### config.mk
export PLATFORM = ihp-sg13g2
export DESIGN_NAME = dram_user_master
export DESIGN_NICKNAME = d
export VERILOG_FILES = /design/src/rtl/dram_user_master.sv
export SDC_FILE = /design/constraint.sdc
export NUM_CORES = 1
export LEC_CHECK = 0
export BUFFER_PORTS_ARGS = -buffer_cell sg13g2_buf_4
export CAP_MARGIN = 10
export CORE_AREA = 30 30 195 198
export DETAILED_ROUTE_END_ITERATION = 10
export DIE_AREA = 0 0 225 228
export HOLD_SLACK_MARGIN = 0.05
export PLACE_DENSITY = 0.64
export SLEW_MARGIN = 30
export SYNTH_ARGS = -nofsm -noshare
export SYNTH_HDL_FRONTEND = slang
export SYNTH_SLANG_ARGS = --single-unit
### constraint.sdc
create_clock -name clk -period 0.9 [get_ports clk]
set_input_delay 0.135 -clock clk [delete_from_list [all_inputs] [get_ports clk]]
set_output_delay 0.135 -clock clk [all_outputs]
set_load 0.005 [all_outputs]
### src/rtl/dram_user_master.sv
// Client-side initiator for the DDR2 controller user port: turns line read/write
// requests into write-buffer beats, address-FIFO commands and read-buffer pops.
module dram_user_master #(
  parameter int ADDR_W = 28,
  parameter int DATA_W = 144,
  parameter int BEATS  = 2,
  parameter int MAX_RD = 8
) (
  input  logic                        clk,
  input  logic                        rstn,
  input  logic                        req_valid,
  output logic                        req_ready,
  input  logic                        req_write,
  input  logic [ADDR_W-1:0]           req_addr,
  input  logic                        wd_valid,
  output logic                        wd_ready,
  input  logic [DATA_W-1:0]           wd_data,
  output logic                        wr_done,
  output logic                        rsp_valid,
  input  logic                        rsp_ready,
  output logic [DATA_W-1:0]           rsp_data,
  output logic                        rsp_last,
  output logic [$clog2(MAX_RD+1)-1:0] rd_outstanding,
  output logic [ADDR_W-1:0]           Address,
  output logic                        Read,
  output logic                        WriteAF,
  input  logic                        AFfull,
  output logic [DATA_W-1:0]           WriteData,
  output logic                        WriteWB,
  input  logic                        WBfull,
  input  logic [DATA_W-1:0]           ReadData,
  input  logic                        RBempty,
  output logic                        ReadRB,
  output logic [1:0]                  dbg_state
);

  localparam int BW = (BEATS > 1) ? $clog2(BEATS) : 1;
  localparam int CW = $clog2(MAX_RD + 1);

  localparam logic [1:0] S_IDLE  = 2'd0;
  localparam logic [1:0] S_WDATA = 2'd1;
  localparam logic [1:0] S_WCMD  = 2'd2;
  localparam logic [1:0] S_RCMD  = 2'd3;

  logic [1:0]        state_q, state_d;
  logic [ADDR_W-1:0] addr_q, addr_d;
  logic [BW-1:0]     beat_q, beat_d;
  logic [BW-1:0]     rbeat_q, rbeat_d;
  logic [CW-1:0]     rd_cnt_q, rd_cnt_d;
  logic              rd_inc, rd_dec;

  // All handshakes are valid/ready: a transfer happens in a cycle where both are
  // high; the ready side never waits on its own valid, so the paths stay loop-free.
  always_comb begin
    state_d   = state_q;
    addr_d    = addr_q;
    beat_d    = beat_q;
    req_ready = 1'b0;
    wd_ready  = 1'b0;
    WriteWB   = 1'b0;
    WriteAF   = 1'b0;
    Read      = 1'b0;
    wr_done   = 1'b0;
    rd_inc    = 1'b0;
    case (state_q)
      S_IDLE: begin
        req_ready = rstn;
        if (req_valid && rstn) begin
          addr_d  = req_addr;
          beat_d  = '0;
          state_d = req_write ? S_WDATA : S_RCMD;
        end
      end
      S_WDATA: begin
        wd_ready = !WBfull;
        if (wd_valid && !WBfull) begin
          WriteWB = 1'b1;
          if (beat_q == BW'(BEATS - 1)) begin
            beat_d  = '0;
            state_d = S_WCMD;
          end else begin
            beat_d = beat_q + 1'b1;
          end
        end
      end
      S_WCMD: begin
        if (!AFfull) begin
          WriteAF = 1'b1;
          wr_done = 1'b1;
          state_d = S_IDLE;
        end
      end
      default: begin
        if (!AFfull && (rd_cnt_q < CW'(MAX_RD))) begin
          WriteAF = 1'b1;
          Read    = 1'b1;
          rd_inc  = 1'b1;
          state_d = S_IDLE;
        end
      end
    endcase
  end

  // Return path runs independently of the request FSM; gated so nothing pops in reset.
  always_comb begin
    rsp_valid = rstn && !RBempty;
    ReadRB    = rsp_valid && rsp_ready;
    rsp_last  = rsp_valid && (rbeat_q == BW'(BEATS - 1));
    rd_dec    = ReadRB && rsp_last;
    rbeat_d   = rbeat_q;
    if (ReadRB) begin
      rbeat_d = rsp_last ? '0 : rbeat_q + 1'b1;
    end
    rd_cnt_d = rd_cnt_q + CW'(rd_inc) - CW'(rd_dec);
  end

  always_ff @(posedge clk or negedge rstn) begin
    if (!rstn) begin
      state_q  <= S_IDLE;
      addr_q   <= '0;
      beat_q   <= '0;
      rbeat_q  <= '0;
      rd_cnt_q <= '0;
    end else begin
      state_q  <= state_d;
      addr_q   <= addr_d;
      beat_q   <= beat_d;
      rbeat_q  <= rbeat_d;
      rd_cnt_q <= rd_cnt_d;
    end
  end

  assign Address        = addr_q;
  assign WriteData      = wd_data;
  assign rsp_data       = ReadData;
  assign rd_outstanding = rd_cnt_q;
  assign dbg_state      = state_q;

  // Popping read data with nothing in flight means the controller and this block disagree.
  a_no_orphan_pop: assert property (@(posedge clk) disable iff (!rstn)
    !(ReadRB && (rd_cnt_q == '0)));

endmodule

==> results_dict.tcl, run 1 <==
set metrics [dict create \
    status "finished, violations left" \
    violations "negative setup slack" \
    synth_cell_types 23 \
    cts_sinks 36 \
    holdWs_ns 0.155 \
    num_io_pins 656 \
    detailed_place.area_um2 4080 \
    final_cell_area_um2 4640 \
    final_cell_mix "76 x buf_4, 33 x dfrbpq_1, 31 x buf_1, 30 x mux2_1, 19 x buf_8" \
    grt_pass1_vias 2000 \
    cp_slowest_cell "dfrbpq_2" \
    syn_nets 717 \
    yosysSeqAreaShare_pct 36.7 \
    cp-end-kind "flop" \
    mostFrequentLayoutCell "buf_4" \
    cp.required_ns 0.96 \
    drv_slew 0 \
    overflow 0 \
    grt_use_total_pct 5.84 \
    fmaxAchievable_ghz 1.05 \
    tritoncts "built" \
    p_per_area_nw_per_um2 1570 \
    setup.worst_path.class "flop to flop" \
    rsz0062_at_grt "true" \
    nNetsFinal 555 \
    post-route-drc-count 0 \
    pre_cts_ws_ns -0.147 \
    worstMarginPinSlew_ns 0.220 \
    antenna_cells 0 \
    cp_max_fo 7 \
    clock_skew_ns 0.00410 \
    setup_ws_ns -0.0495 \
    drt-pass1-iter-count 4 \
    hold_path_class "input pin to flop" \
    netlist_area_um2 4800 \
    initial_core_util_pct 17.5 \
    drive_gt1_share_pct 48.9 \
    grt_pass1_wl_mm 28.2 \
    cts_htree_levels 3 \
    fin_crit_ns 0.949 \
    numCtsBuffers 9 \
    cp-start-kind "flop" \
    wl_per_cell_um 104 \
    cpPeakStageDelay_ns 0.22 \
    drv_cap 0 \
    clock_path_buffers 2 \
    relSlewSlack_pct 91.2 \
    cts_hold_buf 0 \
    cp.arrival_ns 1.01 \
    grt_max_degree 9 \
    coreArea_um2 27400 \
    synth-seq-cells 36 \
    drv_fanout 0 \
    path_cells "nand2b_2, nor3_2, buf_2, buf_2, a221oi_1, mux2_1" \
    antenna_found_initial 0 \
    ys_warn_count 1 \
    clkTransAtPathRegs_ns 0.03 \
    irDropWorstVdd_mv 11.0 \
    die_x_um 225 \
    clk_latency_ns 0.17 \
    syn_inst 392 \
    leakage_uw 1.47 \
    viasPerCell 7.60 \
    drt_iter0_drc 116 \
    rows 44 \
    area_delta_synth_final_pct -3.40 \
    crit_top_cell "buf_2" \
    fin_util_pct 16.9 \
    drt_wl_total_mm 24.4 \
    hpwl_mm 22.2 \
    hold_viol 0 \
    dieHeight_um 228 \
    period_share_pct 105 \
    syn_avg_cell_area_um2 12.3 \
    setup-violations-final 38 \
    clockRootBuffer "buf_8" \
    place_congestion 0.588 \
    setup-tns-final_ns -0.656 \
    tap_cells 0 \
    vias 1787 \
    drtAntennaViolNets 0 \
    port-buffer-count 79 \
    dieArea_um2 51300 \
]
## layout make-up
class / instances / area (µm²)
Inverter: 3 / 21.8
Clock inverter: 4 / 21.8
Multi-Input combinational cell: 62 / 942
Fill cell: 1937 / 22700
Timing Repair Buffer: 118 / 1650
Clock buffer: 12 / 234
Sequential cell: 36 / 1770
## layer usage
| metal | vias up | share of wire, % | global-route usage (%) | wire (µm) |
|---|---|---|---|---|
| Metal1 | 661 | - | - | - |
| Metal2 | 950 | 46 | 11.9 | 11100 |
| Metal3 | 154 | 43 | 8.88 | 10400 |
| Metal4 | 22 | 6.7 | 1.90 | 1640 |
| Metal5 | - | 4.9 | 1.10 | 1210 |
## cells by family (layout without fill, tap and decap cells)
group / after synthesis / in the layout / share of synthesized area [%]
AOI/OAI and AO/OA: 8 / 8 / 1.74
xor gates and xnor gates: 6 / 6 / 1.81
buffers and inverters: 294 / 137 / 44.4
DFF: 36 / 36 / 36.7
muxes: 30 / 30 / 11.3
and+or+nand+nor: 18 / 18 / 3.97
## worst paths after layout
path / startpoint / slack [ns] / cells after the start / to
min in group asynchronous: rstn / 0.37 / 2 / Address[4]
max in group asynchronous: rstn / 0.24 / 3 / Address[0]
hold reg to reg: rbeat_q / 0.29 / 1 / rbeat_q
hold / removal: req_addr[20] / 0.15 / 2 / Address[20]
setup reg to reg: dbg_state[1] / -0.05 / 6 / dbg_state[1]
setup / recovery: dbg_state[1] / -0.05 / 6 / dbg_state[1]
## state kept, by name, indices dropped and copies added, names as in the netlist
signal          cells
Address            28
rd_outstanding      4
dbg_state           2
rbeat_q             1
beat_q              1
## cells in the mapped netlist
cell	n	area, µm²
a21o_1	1	12.7
a21oi_1	4	36.3
a221oi_1	1	14.5
a22oi_1	1	10.8
and2_1	3	27.2
and2_2	1	10.9
and3_1	1	12.7
buf_1	288	2090
buf_2	3	27.2
dfrbpq_1	36	1760
inv_1	3	16.3
mux2_1	30	544
nand2_1	1	7.26
nand2b_2	1	14.5
nand3_1	1	9.07
nor2_1	3	21.8
nor2b_2	1	12.7
nor3_1	4	36.3
nor3_2	1	16.3
nor4_2	1	21.8
o21ai_1	1	9.07
xnor2_1	4	58.1
xor2_1	2	29.0
## stage by stage
stage / power (µW) / instances
global route: 7600 / 235
floorplan: 4560 / 392
finish: 7280 / 235
CTS: 7160 / 233
detailed placement: 5800 / 211
global placement: 5750 / 211
## where the power goes
part | internal (µW) | switching [µW] | total, µW
Clock | 784 | 459 | 1240
Sequential | 3280 | 386 | 3670
Combinational | 1600 | 772 | 2370
Total | 5660 | 1620 | 7280
## repair_timing
item / 4_1_cts / 5_1_grt
gates resized for setup: 12 / 20
pin swaps: 8 / 6
setup buffers: 6 / 5
setup endpoints to repair: 36 / 29
hold endpoints to repair: 0 / 0
cloned: 0 / 0
## worst max-delay path, delay by kind of cell (launching register included)
family                 cells  cell delay, ns
AO/OA/AOI/OAI              1            0.05
buffers and inverters      2            0.21
flip-flops                 1            0.22
multiplexers               1            0.15
AND/OR/NAND/NOR            2            0.20
No activity file was read; power rests on OpenSTA's default activity.
==> run 2, diff against run 1 <==
--- a/config.mk
+++ b/config.mk
@@ -11,7 +11,7 @@
 export DETAILED_ROUTE_END_ITERATION = 10
 export DIE_AREA = 0 0 225 228
 export HOLD_SLACK_MARGIN = 0.05
-export PLACE_DENSITY = 0.64
+export PLACE_DENSITY = 0.62
 export SLEW_MARGIN = 30
 export SYNTH_ARGS = -nofsm -noshare
 export SYNTH_HDL_FRONTEND = slang
==> constraint.sdc (replaced) <==
create_clock -name clk -period 1.2 [get_ports clk]
set_input_delay 0.18 -clock clk [delete_from_list [all_inputs] [get_ports clk]]
set_output_delay 0.18 -clock clk [all_outputs]
set_load 0.005 [all_outputs]
==> results_dict.tcl, run 2 (synthesized netlist as in run 1, its figures left out) <==
set metrics [dict create \
    groute.layer.metal2.usage_pct 11.2 \
    place_congestion 0.592 \
    sw_frac_of_total_pct 21.1 \
    leakage_uw 1.48 \
    cp.required_ns 1.02 \
    drt_iter0_drc 55 \
    worstMarginPinSlew_ns 0.232 \
    clockRootBuffer "buf_8" \
    r2r_start "dbg_state[1]" \
    viasPerCell 8.00 \
    drt-pass1-iter-count 5 \
    drv_slew 0 \
    endpoint "Read" \
    drv_fanout 0 \
    rows 44 \
    num_io_pins 656 \
    area_delta_synth_final_pct -13.0 \
    hold_viol 0 \
    grt_pass1_wl_mm 28.7 \
    clkTransAtPathRegs_ns 0.03 \
    clockPowerShare_pct 17.4 \
    clock_skew_ns 0.00245 \
    pre_cts_ws_ns 0.0406 \
    r2r_cells 4 \
    p_switching_uw 1080 \
    clock_path_buffers 2 \
    post-route-drc-count 0 \
    internal-power_uw 4030 \
    pwr-share-comb_pct 28.8 \
    regToRegSetupSlack_ns 0.13 \
    period_share_pct 90.0 \
    fillers 1970 \
    drv_cap 0 \
    grt_pass1_vias 1878 \
    cpPeakStageDelay_ns 0.23 \
    overflow 0 \
    tap_cells 0 \
    mostFrequentLayoutCell "buf_4" \
    cp-start-kind "flop" \
    coreArea_um2 27400 \
    drtAntennaViolNets 0 \
    final_cell_mix "80 x buf_4, 34 x dfrbpq_1, 30 x mux2_1, 9 x buf_8, 7 x buf_1" \
    crit_start "dbg_state[1]" \
    cts_htree_levels 3 \
    pwr-share-seq_pct 53.8 \
    clk_latency_ns 0.17 \
    status "completed" \
    relSlewSlack_pct 90.7 \
    cp-end-kind "output pin" \
    dieArea_um2 51300 \
    setup.worst_path.class "flop to output pin" \
    r2r_end "Address[9]" \
    grt_use_total_pct 6.01 \
    top_usage_layer "Metal2" \
    hpwl_mm 23.0 \
    hold_path_class "input pin to flop" \
    fin_crit_ns 1.08 \
    use_metal3_pct 9.52 \
    drive_gt1_share_pct 49.8 \
    setup_ws_ns 0.120 \
    fmaxAchievable_ghz 0.926 \
    rsz0062_at_grt "false" \
    numCtsBuffers 9 \
    grt_max_degree 9 \
    setup-violations-final 0 \
    wl_per_cell_um 121 \
    antenna_cells 0 \
    path_cells "nand2b_2, nor3_2, buf_2, buf_4" \
    setup-tns-final_ns 0 \
    tritoncts "built" \
    use_metal4_pct 2.42 \
    die_x_um 225 \
    vias 1641 \
    initial_core_util_pct 17.5 \
    postCtsSetupBuffers 0 \
    antenna_found_initial 0 \
    cp_slowest_cell "dfrbpq_2" \
    nNetsFinal 528 \
    drt_wl_total_mm 24.8 \
    cts_sinks 36 \
    p_per_area_nw_per_um2 1220 \
    dieHeight_um 228 \
    port-buffer-count 79 \
    cp_max_fo 8 \
    irDropWorstVdd_mv 6.87 \
    largest_register_ffs 28 \
    cp.arrival_ns 0.90 \
]
run 2: per-stage QoR:
stage / hold WS [ns] / cell area, µm² / power (µW) / std cells / util, %
finish: 0.202 / 4180 / 5110 / 205 / 15.3
global route: 0.189 / 4180 / 5360 / 205 / 15.3
CTS: 0.194 / 4170 / 5180 / 205 / 15.2
detailed placement: 0.290 / 3930 / 4270 / 192 / 14.4
global placement: 0.287 / 3930 / 4250 / 192 / 14.4
floorplan: 0.265 / 4800 / 3410 / 392 / -
run 2: worst max-delay path: cells and delay by family, from the launching register on:
kind / cells / cell delay (ns)
DFF: 1 / 0.23
buffers and inverters: 2 / 0.26
and+or+nand+nor: 2 / 0.24
run 2: power groups by stage:
| stage | clock, µW | combinational (µW) | sequential, µW |
|---|---|---|---|
| floorplan | 0 | 728 | 2680 |
| global placement | 0 | 1490 | 2760 |
| detailed placement | 0 | 1510 | 2760 |
| CTS | 908 | 1520 | 2750 |
| global route | 955 | 1600 | 2810 |
| finish | 887 | 1470 | 2750 |
run 2: layout make-up:
| cell class | instances | area (µm²) | share of cell area (%) |
|---|---|---|---|
| Sequential cell | 36 | 1770 | 42.3 |
| Timing Repair Buffer | 91 | 1250 | 29.9 |
| Multi-Input combinational cell | 62 | 913 | 21.8 |
| Clock buffer | 9 | 212 | 5.08 |
| Clock inverter | 4 | 21.8 | 0.521 |
| Inverter | 3 | 18.1 | 0.434 |
run 2: worst min-delay path by stage:
stage / depth (start not counted) / end / from / slack [ns]
after floorplan: 1 / rbeat_q / rbeat_q / 0.26
after global placement: 1 / rbeat_q / rbeat_q / 0.29
after detailed placement: 1 / rbeat_q / rbeat_q / 0.29
after CTS: 2 / Address[25] / req_addr[25] / 0.19
after global routing: 2 / Address[22] / req_addr[22] / 0.19
final: 2 / Address[15] / req_addr[15] / 0.20
run 2: what timing repair did:
| action | 4_1_cts | 5_1_grt |
|---|---|---|
| gates resized for setup | 2 | 3 |
| gates cloned | 0 | 0 |
| hold buffers | 0 | 0 |
| pin swaps | 0 | 0 |
| setup endpoints to repair | 2 | 2 |
run 2: metal layers:
layer / share of wire, % / routed length [µm] / vias up
Metal4: 8.3 / 2050 / 30
Metal5: 5.7 / 1420 / -
Metal2: 42 / 10400 / 842
Metal1: - / - / 597
Metal3: 44 / 10900 / 172
